--- config.mk ---
export PLATFORM = ihp-sg13g2
export DESIGN_NAME = seq_clk_ctrl
export DESIGN_NICKNAME = d
export VERILOG_FILES = /design/src/rtl/seq_ctrl_pkg.sv /design/src/rtl/seq_tick_div.sv /design/src/rtl/seq_clk_ctrl.sv
export SDC_FILE = /design/constraint.sdc
export NUM_CORES = 1
export LEC_CHECK = 0
export BUFFER_PORTS_ARGS = -buffer_cell sg13g2_buf_1
export CAP_MARGIN = 20
export CORE_UTILIZATION = 28
export CTS_BUF_LIST = sg13g2_buf_16
export CTS_CLUSTER_DIAMETER = 60
export DETAILED_ROUTE_END_ITERATION = 10
export HOLD_SLACK_MARGIN = 0.15
export PLACE_DENSITY_LB_ADDON = 0.05
export RECOVER_POWER = 50
export SLEW_MARGIN = 20
export SYNTH_ARGS = -nofsm -noshare
export SYNTH_HDL_FRONTEND = slang
export SYNTH_SLANG_ARGS = --single-unit
--- constraint.sdc ---
create_clock -name CLK -period 6.7 [get_ports CLK]
set_input_delay 0.67 -clock CLK [delete_from_list [all_inputs] [get_ports CLK]]
set_output_delay 0.67 -clock CLK [all_outputs]
set_load 0.02 [all_outputs]
--- src/rtl/seq_ctrl_pkg.sv ---
// Shared types and default widths for the sequence clock controller.
package seq_ctrl_pkg;

  localparam int SEQ_IDX_W_DEF = 16;
  localparam int SEQ_DIV_W_DEF = 16;

  typedef enum logic [1:0] {
    IDLE  = 2'd0,
    ARMED = 2'd1,
    RUN   = 2'd2
  } seq_state_t;

endpackage

--- src/rtl/seq_tick_div.sv ---
// Reference-tick divider: counts enabled ticks and emits a step pulse every eff_div ticks.
module seq_tick_div #(
  parameter int DIV_W = 16
) (
  input  logic             clk,
  input  logic             rst_n,
  input  logic             clear,
  input  logic             tick_en,
  input  logic [DIV_W-1:0] div_val,
  output logic             step
);

  logic [DIV_W-1:0] div_cnt_q;
  logic [DIV_W-1:0] div_cnt_d;
  logic [DIV_W-1:0] eff_div;

  assign eff_div = (div_val == '0) ? DIV_W'(1) : div_val;

  // ">=" lets a divisor that shrank below the current count wrap on the next tick.
  always_comb begin
    div_cnt_d = div_cnt_q;
    step      = 1'b0;
    if (clear) begin
      div_cnt_d = '0;
    end else if (tick_en) begin
      if (div_cnt_q >= eff_div - DIV_W'(1)) begin
        div_cnt_d = '0;
        step      = 1'b1;
      end else begin
        div_cnt_d = div_cnt_q + DIV_W'(1);
      end
    end
  end

  always_ff @(posedge clk or negedge rst_n) begin
    if (!rst_n) begin
      div_cnt_q <= '0;
    end else begin
      div_cnt_q <= div_cnt_d;
    end
  end

endmodule

--- src/rtl/seq_clk_ctrl.sv ---
// Sequence clock controller: IDLE -> ARMED on init rise, RUN on SYNC, steps index per divided tick.
// Optional SEQ_CLK_SHADOW_EN: CYCLE/DIV sampled on RUN entry and at each index wrap.
module seq_clk_ctrl
  import seq_ctrl_pkg::*;
#(
  parameter int   IDX_W          = SEQ_IDX_W_DEF,
  parameter int   DIV_W          = SEQ_DIV_W_DEF,
  parameter logic RESYNC_ON_SYNC = 1'b1
) (
  input  logic             CLK,
  input  logic             RST_N,
  input  logic [IDX_W-1:0] SEQ_CLK_CYCLE,
  input  logic [DIV_W-1:0] SEQ_CLK_DIV,
  input  logic             SEQ_CLK_INIT,
  input  logic             REF_CLK_TICK,
  input  logic             SYNC,
  input  logic             OP_MODE,
  input  logic             SEQ_MODE,
  output logic [IDX_W-1:0] SEQ_IDX,
  output logic             SEQ_IDX_UPDATE,
  output logic             SEQ_RUN,
  output logic             SEQ_MODE_Q
);

  seq_state_t       state_q, state_d;
  logic [IDX_W-1:0] idx_q, idx_d;
  logic             upd_q, upd_d;
  logic             run_q, run_d;
  logic             mode_q, mode_d;
  logic             init_q;

  logic             init_rise;
  logic             restart;
  logic             div_clear;
  logic             tick_en;
  logic             step;
  logic             wrap;
  logic [IDX_W-1:0] cyc_src;
  logic [DIV_W-1:0] div_src;
  logic [IDX_W-1:0] eff_cyc;

  assign init_rise = SEQ_CLK_INIT & ~init_q;

  // Priority chain: OP_MODE low, then init rise, then SYNC, then tick.
  assign restart   = OP_MODE & ~init_rise & SYNC &
                     ((state_q == ARMED) | ((state_q == RUN) & RESYNC_ON_SYNC));
  assign div_clear = ~OP_MODE | init_rise | restart;
  assign tick_en   = OP_MODE & ~init_rise & ~restart & (state_q == RUN) & REF_CLK_TICK;

  assign eff_cyc   = (cyc_src == '0) ? IDX_W'(1) : cyc_src;
  assign wrap      = step & (idx_q >= eff_cyc - IDX_W'(1));

`ifdef SEQ_CLK_SHADOW_EN
  logic [IDX_W-1:0] cyc_sh_q, cyc_sh_d;
  logic [DIV_W-1:0] div_sh_q, div_sh_d;

  always_comb begin
    cyc_sh_d = cyc_sh_q;
    div_sh_d = div_sh_q;
    if (restart | wrap) begin
      cyc_sh_d = SEQ_CLK_CYCLE;
      div_sh_d = SEQ_CLK_DIV;
    end
  end

  always_ff @(posedge CLK or negedge RST_N) begin
    if (!RST_N) begin
      cyc_sh_q <= '0;
      div_sh_q <= '0;
    end else begin
      cyc_sh_q <= cyc_sh_d;
      div_sh_q <= div_sh_d;
    end
  end

  assign cyc_src = cyc_sh_q;
  assign div_src = div_sh_q;
`else
  assign cyc_src = SEQ_CLK_CYCLE;
  assign div_src = SEQ_CLK_DIV;
`endif

  seq_tick_div #(
    .DIV_W (DIV_W)
  ) u_tick_div (
    .clk     (CLK),
    .rst_n   (RST_N),
    .clear   (div_clear),
    .tick_en (tick_en),
    .div_val (div_src),
    .step    (step)
  );

  always_comb begin
    state_d = state_q;
    idx_d   = idx_q;
    upd_d   = 1'b0;
    mode_d  = mode_q;
    if (!OP_MODE) begin
      state_d = IDLE;
      idx_d   = '0;
    end else if (init_rise) begin
      state_d = ARMED;
      idx_d   = '0;
    end else if (restart) begin
      state_d = RUN;
      idx_d   = '0;
      mode_d  = SEQ_MODE;
      upd_d   = 1'b1;
    end else if (step) begin
      idx_d = wrap ? '0 : idx_q + IDX_W'(1);
      upd_d = 1'b1;
    end
    run_d = (state_d == RUN);
  end

  always_ff @(posedge CLK or negedge RST_N) begin
    if (!RST_N) begin
      state_q <= IDLE;
      idx_q   <= '0;
      upd_q   <= 1'b0;
      run_q   <= 1'b0;
      mode_q  <= 1'b0;
      init_q  <= 1'b0;
    end else begin
      state_q <= state_d;
      idx_q   <= idx_d;
      upd_q   <= upd_d;
      run_q   <= run_d;
      mode_q  <= mode_d;
      init_q  <= SEQ_CLK_INIT;
    end
  end

  assign SEQ_IDX        = idx_q;
  assign SEQ_IDX_UPDATE = upd_q;
  assign SEQ_RUN        = run_q;
  assign SEQ_MODE_Q     = mode_q;

endmodule

==> results of run 1 <==
-- cells in the final DEF (no fill, tap or decap) --
cell type  synthesis  final
or3_1              3      3
nand2_1           38     39
a221oi_1          16     16
nand2b_1          23     23
xor2_1             1      1
or2_1             14     14
nor2b_1           14     14
nand4_1           18     18
a22oi_1           14     14
nand2b_2           2      2
o21ai_1           89     89
nor4_1            13     13
or2_2              1      1
nor4_2             7      7
and3_1             8      8
inv_2              1      1
buf_1             31     91
a21oi_1           41     41
mux2_1             9      9
nor2_1            39     39
and2_1            25     25
dfrbpq_1          38     38
nor2_2             1      1
mux2_2             3      3
nand3b_1          10     10
a21oi_2            2      2
nand3_1           19     19
and4_1             3      3
or4_2              3      3
xnor2_1            2      2
inv_1             40     42
or4_1              7      7
buf_16             0      9
a21o_1             5      5
nor3_1            19     19
-- critical path, cell delays in order --
cell and delay, ps:
buf_1 100, or4_2 350, nor4_2 390, mux2_2 260
nor4_1 220, and4_1 210, o21ai_1 70, a21oi_2 120
o21ai_1 210, nand2b_2 230, buf_1 210, o21ai_1 120
-- cell families (layout without fill, tap and decap cells) --
kind of cell / Yosys count / after routing / share of synthesized area
buffers and inverters: 99 / 143 / 0.126
AND/OR/NAND/NOR: 268 / 268 / 0.357
flip-flops: 38 / 38 / 0.255
multiplexers: 12 / 12 / 0.0305
AO/OA/AOI/OAI: 167 / 167 / 0.227
XOR/XNOR: 3 / 3 / 0.00596
-- layout make-up --
| class | instances | area, sq um |
|---|---|---|
| Clock inverter | 2 | 10.9 |
| Fill cell | 1827 | 17900 |
| Sequential cell | 38 | 1860 |
| Clock buffer | 9 | 408 |
| Timing Repair Buffer | 91 | 660 |
| Multi-Input combinational cell | 450 | 4530 |
| Inverter | 41 | 225 |
-- metal layers --
metal / wire length (microns) / vias to the layer above / global-route usage
Metal4: 220 / 0 / 0
Metal2: 8800 / 1884 / 0.143
Metal1: - / 2183 / -
Metal5: 0 / - / 0
Metal3: 7770 / 59 / 0.0983
-- synth_stat cells --
master     n
o21ai_1   89
a21oi_1   41
inv_1     40
nor2_1    39
dfrbpq_1  38
nand2_1   38
buf_1     31
and2_1    25
nand2b_1  23
nand3_1   19
nor3_1    19
nand4_1   18
a221oi_1  16
a22oi_1   14
nor2b_1   14
or2_1     14
nor4_1    13
buf_8     12
nand3b_1  10
buf_4      9
mux2_1     9
and3_1     8
nor4_2     7
or4_1      7
buf_2      6
a21o_1     5
and4_1     3
mux2_2     3
or3_1      3
or4_2      3
a21oi_2    2
nand2b_2   2
xnor2_1    2
inv_2      1
nand2_2    1
nor2_2     1
or2_2      1
xor2_1     1
-- how the worst max path moves through the flow --
stage / start / depth (start not counted) / endpoint
detailed placement: SEQ_CLK_DIV[2] / 12 / SEQ_IDX[3]$_DFFE_PN0P_
CTS: SEQ_CLK_DIV[2] / 12 / SEQ_IDX[3]$_DFFE_PN0P_
global placement: SEQ_CLK_DIV[2] / 12 / SEQ_IDX[1]$_DFFE_PN0P_
floorplan: SEQ_CLK_DIV[5] / 14 / SEQ_IDX[9]$_DFFE_PN0P_
global route: SEQ_CLK_DIV[2] / 12 / SEQ_IDX[6]$_DFFE_PN0P_
finish: SEQ_CLK_DIV[2] / 12 / SEQ_IDX[3]$_DFFE_PN0P_
-- flip-flops by register name, summed over array words and instances (netlist names) --
name and cells:
SEQ_IDX 16, u_tick_div.div_cnt_q 16, state_q 2, SEQ_IDX_UPDATE 1, SEQ_MODE_Q 1, SEQ_RUN 1, init_q 1
-- power breakdown --
part | total, mW | internal, mW | switching (mW)
clock | 0.276 | 0.196 | 0.0790
sequential | 0.328 | 0.321 | 0.00756
combinational | 0.0922 | 0.0346 | 0.0576
-- stage by stage --
step / util / hold slack [ps] / instances
finish: 0.300 / 305 / 631
global route: 0.300 / 332 / 631
CTS: 0.301 / 311 / 631
detailed placement: 0.284 / 303 / 620
global placement: 0.284 / 288 / 620
floorplan: - / 299 / 587
==> impl_results.md, run 1 <==
* Clock sink count at 38
* Total congestion overflow at 0
* Yosys Warn Count at 1
* Post-CTS setup buffer count at 0
* Routed length per instance at 26.6 microns
* Netlist cell types at 38
* Initial antenna violation count at 0
* Avg Cell Area, Syn at 12.5 sq um
* Max Freq at 319 MHz
* Worst EP required at 6730 ps
* Post-DP Area at 0.00728 sq mm
* Crit share post-route at 0.467
* Reg2reg start: SEQ_IDX[13]$_DFFE_PN0P_
* Setup ws final at 3570 ps
* Total CTS buffers at 9
* CTS Root Cell: buf_16
* Die Footprint at 0.0386 sq mm
* Reg-to-reg slack, setup at 4600 ps
* Worst min path class: reg2reg
* Area share of the largest cell type after synthesis at 0.255
* Initial Util at 0.285
* IO Port Bufs at 57
* CTS tree: built
* Crit-path max FO at 8
* Hold_buf cts at 0
* Tap Count at 0
* Slew Limit Fails at 0
* Peak VDD IR at 1.61 mV
* Reg2reg path depth at 10
* DR vias/cell at 6.54
* Final net count at 670
* Finished Cell Area at 0.00769 sq mm
* Final total power at 0.696 mW
* DR vias at 4126
* Mapped cell area at 0.00731 sq mm
* Post-CTS sizing at 0
* RSZ-0062 raised after global routing: false
* Top area cells in the synthesized netlist: dfrbpq_1 (25%), o21ai_1 (11%), a21oi_1 (5.1%)
* First-pass GRT wire length at 27000 microns
* Hold Startpoint: u_tick_div.div_cnt_q[7]$_DFFE_PN0P_
* Clk pin slew, worst setup/hold paths at 20 ps
* Setup TNS at 0 ps
* Relative slew slack at 0.826
* Routed Wire Length at 16800 microns
* Outcome: finished clean
* Final hold violations at 0
* Worst-Margin Slew at 436 ps
* Pwr Density at 90.5 mW/mm^2
* Largest net degree at the start of global routing at 9
* Share of cells above drive strength 1 at 0.0460
* Crit Path Category: in2reg
* Gate count of the mapped netlist at 587
* Chip width at 197 microns
* Worst Clk Skew at 2.60 ps
* Final HPWL DP at 13500 microns
* Worst hold endpoint: u_tick_div.div_cnt_q[7]$_DFFE_PN0P_
* Placement row count at 42
* Final setup fails at 0
* Vias in the first global route at 4212
* Pins over their fanout limit at 0
* Max-cap violations at 0
* WHS Path Cells at 2
* Final ANT Viol Nets at 0
* Final Critical Period at 3130 ps
* TritonRoute pass-1 iters at 4
* Sequential element share of the synthesized area at 0.255
* Arr. time, crit path at 3160 ps
* GPL Wtd Cong at 0.484
* GRT Util Overall at 0.0591
* DRC errors left at 0
* FF-to-FF End: SEQ_IDX[3]$_DFFE_PN0P_
* Worst skew pair latency at 160 ps
* Core box area at 0.0256 sq mm
* Area Overhead vs Synth at 5.24%
* CP endpoint kind: flop
* Die height at 197 microns
* DRT iter0 DRCs at 150
* Cell taking the most area after synthesis: dfrbpq_1
* Yosys reg bits at 38
* I/O pin count at 58
* Max Root-Sink Buffers at 2
* Post-Syn Nets at 626
* Pre-CTS setup slack at 3390 ps
* Lkg Pwr at 1130 nW
* Startpoint types: primary input
* H-tree depth at 3
* Number of diodes at 0
Power figures use the tool's default switching activity.
==> run 2, diff against run 1 <==
Settings changed: ABC_AREA set to 1.
Clock period 6.7 ns to 3 ns, I/O delays scaled along.
==> run 2 against run 1 <==
- sequential power is 120% higher
- largest power group unchanged
- die area is 20% lower
- area after synthesis is 24% lower
- total power increased by 110%
- via count is 30% lower
- combinational power increased by 24%
- non-clock buffer count decreased by 19
- sequential share of layout area up 5.0 points
- critical path type unchanged
- final area fell by 17%
- hold slack got worse by 58 ps
- critical endpoint is now SEQ_IDX[4]$_DFFE_PN0P_
- wire length shrank 35%
- cell count shrank 15%
==> impl_results.md, run 2 <==
* Outcome: finished clean
* Netlist cell types at 29
* Final ANT Viol Nets at 0
* Crit-path max FO at 8
* Initial Util at 0.291
* Finished Cell Area at 0.00638 sq mm
* Worst-Margin Slew at 257 ps
* Cell taking the most area after synthesis: dfrbpq_1
* Total CTS buffers at 9
* Worst Clk Skew at 3.17 ps
* Most frequent cells in the layout: nand2_1 (95), buf_1 (72), inv_1 (64), nor2_1 (51), nand3_1 (48)
* CTS Root Cell: buf_16
* Slew Limit Fails at 0
* Number of diodes at 0
* Most common cell in the synthesized netlist: nand2_1
* Area Overhead vs Synth at 14.8%
* DRC errors left at 0
* Multi-input gate area at 0.00320 sq mm
* Worst EP required at 3040 ps
* Pwr Density at 225 mW/mm^2
* Arr. time, crit path at 2260 ps
* First-pass GRT wire length at 17700 microns
* Post-CTS sizing at 0
* Pins over their fanout limit at 0
* Worst path top cell family by delay: simple AND/OR/NAND/NOR gates
* Final core occ at 0.334
* Placement row count at 36
* Routed length per instance at 20.4 microns
* Die height at 176 microns
* Tap Count at 0
* Sequential cell area at 0.00186 sq mm
* Max Root-Sink Buffers at 2
* DRT iter0 DRCs at 83
* Post-CTS setup buffer count at 0
* Final setup fails at 0
* Final net count at 574
* Initial antenna violation count at 0
* Post-DP Area at 0.00596 sq mm
* Fill cells at 1344
* Most common cell after layout, fill and taps aside: nand2_1
* Avg Cell Area, Syn at 12.1 sq um
* Max Freq at 452 MHz
* Max-cap violations at 0
* WP buf/inv at 3
* Worst skew pair latency at 160 ps
* Worst min path class: in2reg
* Clk pin slew, worst setup/hold paths at 20 ps
* Area share of the largest cell type after synthesis at 0.335
* Share of cells above drive strength 1 at 0.101
* Startpoint types: primary input
* Post-synth top cells: nand2_1 (95), inv_1 (62), nor2_1 (51)
* H-tree depth at 3
* Reg-to-reg slack, setup at 1040 ps
* Clock sink count at 38
* Die Footprint at 0.0309 sq mm
* Crit-path cells: buf_1 -> nor2_1 -> nand2_1 -> nor2b_2 -> nand3_1 -> nand3_1 -> nor2b_2 -> nand2_1 -> nor2_1 -> inv_1 -> a21oi_1 -> nor2_1 -> nor4_1 -> and2_1 -> nand2_2 -> nand2_2 -> nand2_2 -> nand2_2 -> buf_1 -> nand3_1 -> nand2_1
* Prevailing post-synth register cell: dfrbpq_1
* DR vias/cell at 5.37
* Hold_buf cts at 0
* DR vias at 2872
* Top area cells in the synthesized netlist: dfrbpq_1 (34%), nand2_1 (12%), nand3_1 (7.8%)
* Final HPWL DP at 9190 microns
* Final hold violations at 0
* IO Port Bufs at 57
* Slowest cell on the critical path: nand3_1
* Yosys reg bits at 38
* Routed Wire Length at 10900 microns
* Setup TNS at 0 ps
* CTS tree: built
* Crit share post-route at 0.737
* CP endpoint kind: flop
* Peak VDD IR at 6.62 mV
* Largest net degree at the start of global routing at 9
* Crit-path max cell delay at 240 ps
* GPL Wtd Cong at 0.491
* GRT Util Overall at 0.0495
* Gate count of the mapped netlist at 460
* Yosys Warn Count at 1
* Post-Syn Nets at 499
* Core box area at 0.0191 sq mm
* RSZ-0062 raised after global routing: false
* TritonRoute pass-1 iters at 4
* Crit Path Category: in2reg
* Vias in the first global route at 2978
* Lkg Pwr at 804 nW
* I/O pin count at 58
* Chip width at 176 microns
* Relative slew slack at 0.898
* Mapped cell area at 0.00556 sq mm
* Total congestion overflow at 0
* Final Critical Period at 2210 ps
* Critical Path Most Common Cell: nand2_2
* Sequential element share of the synthesized area at 0.335
==> run 2: changes by cell type after synthesis, moves of 25 or more <==
cell     before  now
a21oi_1      41   16
buf_1        31    2
nand2_1      38   95
nand3_1      19   48
o21ai_1      89   24
==> run 2: cells by family after synthesis <==
| group | count (synthesis) | share of synthesized area |
|---|---|---|
| AOI/OAI and AO/OA | 52 | 0.0901 |
| xor gates and xnor gates | 31 | 0.0810 |
| buffers and inverters | 75 | 0.0885 |
| DFF | 38 | 0.335 |
| muxes | 1 | 0.00327 |
| and+or+nand+nor | 263 | 0.402 |
==> run 2: path summary, 6_finish.rpt <==
check / startpoint / end / cells after the start
worst max-delay path: SEQ_CLK_DIV[6] / SEQ_IDX[4]$_DFFE_PN0P_ / 21
worst min-delay path: SEQ_CLK_INIT / init_q$_DFF_PN0_ / 1
worst max register to register: SEQ_IDX[1]$_DFFE_PN0P_ / SEQ_IDX[15]$_DFFE_PN0P_ / 18
worst min register to register: SEQ_MODE_Q$_DFFE_PN0P_ / SEQ_MODE_Q$_DFFE_PN0P_ / 1
max in group asynchronous: RST_N / SEQ_IDX_UPDATE$_DFF_PN0_ / 4
min in group asynchronous: RST_N / SEQ_IDX[0]$_DFFE_PN0P_ / 1
==> run 2: metal layers <==
| layer | up-vias | wire length [microns] | GRT usage | part of all wire |
|---|---|---|---|---|
| Metal5 | - | 0 | 0 | 0 |
| Metal4 | 0 | 42 | 0 | 0.0039 |
| Metal3 | 14 | 4950 | 0.0806 | 0.45 |
| Metal2 | 1224 | 5910 | 0.122 | 0.54 |
| Metal1 | 1634 | - | - | - |
==> run 2: layout make-up <==
type	count	share of cell area
clock inverter	2	0.00171
clock buffer	9	0.0640
sequential	38	0.292
inverter	67	0.0586
timing repair buffer	72	0.0819
multi-input combinational	347	0.502
==> run 2: where the power goes <==
group | internal (mW) | switching (mW)
Combinational | 0.0423 | 0.0717
Sequential | 0.705 | 0.00708
Clock | 0.437 | 0.170
==> run 2: worst reg2reg max path: stages, from the launching register on <==
cell	delay (ps)
dfrbpq_1	240
nand2_2	100
nor2_2	80
nand2_1	100
nor2_2	80
inv_1	50
nor3_1	150
nand2_1	120
nor2_1	110
inv_1	60
nor2_2	70
inv_2	40
nor3_1	140
nand2_1	120
nor2_1	110
nand2_1	80
xnor2_1	80
nand3_1	90
nand2_1	40
==> run 2: metrics by stage <==
stage	setup slack, ps	cells	hold WS (ps)	total power, mW
finish	788	535	246	1.43
detailed placement	562	524	312	0.834
floorplan	1130	460	289	0.789
CTS	753	535	226	1.45
global placement	628	524	306	0.834
global route	447	535	226	1.48
==> run 3, diff against run 2 <==
Clock period 3 ns to 2 ns, I/O delays scaled along.
==> run 3 against run 2 <==
- die area did not move
- utilization rose by 3.1 points
- global-route usage rose by 0.093 points
- sequential share of layout area fell by 2.5 points
- wire length rose by 1.2%
- clock skew barely moved
- clock power rose by 49%
- critical path type unchanged
==> impl_results.md, run 3 (synthesis results as in run 2) <==
* CTS tree: built
* Worst skew pair latency at 160 ps
* RSZ-0062 raised after global routing: true
* Fill cells at 1286
* TritonRoute pass-1 iters at 4
* Multi-input gate area at 0.00326 sq mm
* Die height at 176 microns
* Initial Util at 0.291
* Vias in the first global route at 3093
* Pre-CTS setup slack at -111 ps
* Number of diodes at 0
* Core box area at 0.0191 sq mm
* Initial antenna violation count at 0
* Pins over their fanout limit at 0
* Clock sink count at 38
* Routed Wire Length at 11000 microns
* Tap Count at 0
* Routed length per instance at 18.9 microns
* I/O pin count at 58
* Final hold violations at 0
* Max-cap violations at 0
* Arr. time, crit path at 1890 ps
* DR vias/cell at 4.98
* Max Freq at 538 MHz
* Startpoint types: primary input
* Outcome: finished clean
* Relative slew slack at 0.903
* Area Overhead vs Synth at 25.5%
* Slew Limit Fails at 0
* H-tree depth at 3
* Peak VDD IR at 2.75 mV
* Most common cell after layout, fill and taps aside: buf_1
* Clk pin slew, worst setup/hold paths at 20 ps
* Final setup fails at 0
* Placement row count at 36
* Crit-path max FO at 7
* Pwr Density at 312 mW/mm^2
* Crit share post-route at 0.930
* Chip width at 176 microns
* DRC errors left at 0
* Final Critical Period at 1860 ps
* Setup ws final at 140 ps
* Final ANT Viol Nets at 0
* DRT iter0 DRCs at 131
* Most frequent cells in the layout: buf_1 (101), nand2_1 (89), inv_1 (62), nor2_1 (48), nand3_1 (48)
* Worst-Margin Slew at 243 ps
* Worst Clk Skew at 3.66 ps
* Worst EP required at 2030 ps
* Sequential cell area at 0.00186 sq mm
* Crit Path Category: in2reg
* Max Root-Sink Buffers at 2
* CP endpoint kind: flop
* Final HPWL DP at 9350 microns
* First-pass GRT wire length at 18100 microns
* Worst min path class: in2reg
* Lkg Pwr at 784 nW
* Total congestion overflow at 0
* Largest net degree at the start of global routing at 9
* IO Port Bufs at 57
* Final core occ at 0.366
* Share of cells above drive strength 1 at 0.149
* GPL Wtd Cong at 0.494
* GRT Util Overall at 0.0504
* Final net count at 622
* Final total power at 2.18 mW
* DR vias at 2905
* CTS Root Cell: buf_16
* Total CTS buffers at 9
* Die Footprint at 0.0309 sq mm
* Setup TNS at 0 ps
==> run 3: critical path, cell delays in order <==
cell and delay (ps):
buf_2 70, nor2_2 60, nor2b_2 140, nand3_1 120
nand3_1 120, buf_1 100, xor2_1 80, nor2_1 90
nor2_2 50, nand2_2 30, nand2_2 50, nand2_2 30
nand2_2 50, nand2_2 40, nand2_2 50, nand2_2 40
nand2_2 50, nand2_2 30, nand2_2 70, buf_1 90
nor2b_2 70, buf_4 130, nand3b_1 90, o21ai_1 50
==> run 3: layout make-up <==
cell class	instances	share of cell area
Inverter	67	0.0541
Sequential cell	38	0.267
Clock inverter	2	0.00156
Multi-Input combinational cell	347	0.467
Clock buffer	9	0.0585
Timing Repair Buffer	120	0.152
==> run 3: layer usage <==
metal | wire length, microns | up-vias | global-route usage
Metal4 | 54 | 0 | 0
Metal2 | 6300 | 1158 | 0.131
Metal3 | 4690 | 12 | 0.0767
Metal1 | - | 1735 | -
Metal5 | 0 | - | 0
==> run 3: metrics by stage <==
| step | cell area, sq um | std cells | hold WS [ps] |
|---|---|---|---|
| 2_1_floorplan | 5560 | 460 | 232 |
| 3_3_place_gp | 6310 | 562 | 308 |
| 3_5_place_dp | 6310 | 562 | 310 |
| 4_1_cts | 6750 | 574 | 188 |
| 5_1_grt | 6970 | 583 | 185 |
| 6_report | 6970 | 583 | 203 |
==> run 3: what timing repair did <==
item,CTS,global route
endpoints found under the setup margin,0,32
hold buffers,1,0
gates resized for setup,0,29
setup buffers,0,9
hold endpoints to repair,1,0
==> run 3: where the power goes <==
| group | internal (mW) | total (mW) | switching (mW) |
|---|---|---|---|
| registers | 1.06 | 1.07 | 0.00766 |
| clock network | 0.655 | 0.903 | 0.248 |
| logic | 0.0924 | 0.211 | 0.118 |
| total | 1.81 | 2.18 | 0.373 |
==> run 3: worst paths after layout <==
check | slack, ps | endpoint | cells past startpoint | startpoint
min in group asynchronous | 330 | SEQ_IDX[2]$_DFFE_PN0P_ | 1 | RST_N
min | 200 | state_q[0]$_DFF_PN0_ | 3 | OP_MODE
max | 140 | u_tick_div.div_cnt_q[11]$_DFFE_PN0P_ | 24 | SEQ_CLK_DIV[5]
min reg2reg | 310 | SEQ_IDX[5]$_DFFE_PN0P_ | 2 | SEQ_IDX[5]$_DFFE_PN0P_
max in group asynchronous | 1130 | SEQ_IDX[15]$_DFFE_PN0P_ | 3 | RST_N
max reg2reg | 260 | u_tick_div.div_cnt_q[15]$_DFFE_PN0P_ | 18 | u_tick_div.div_cnt_q[1]$_DFFE_PN0P_
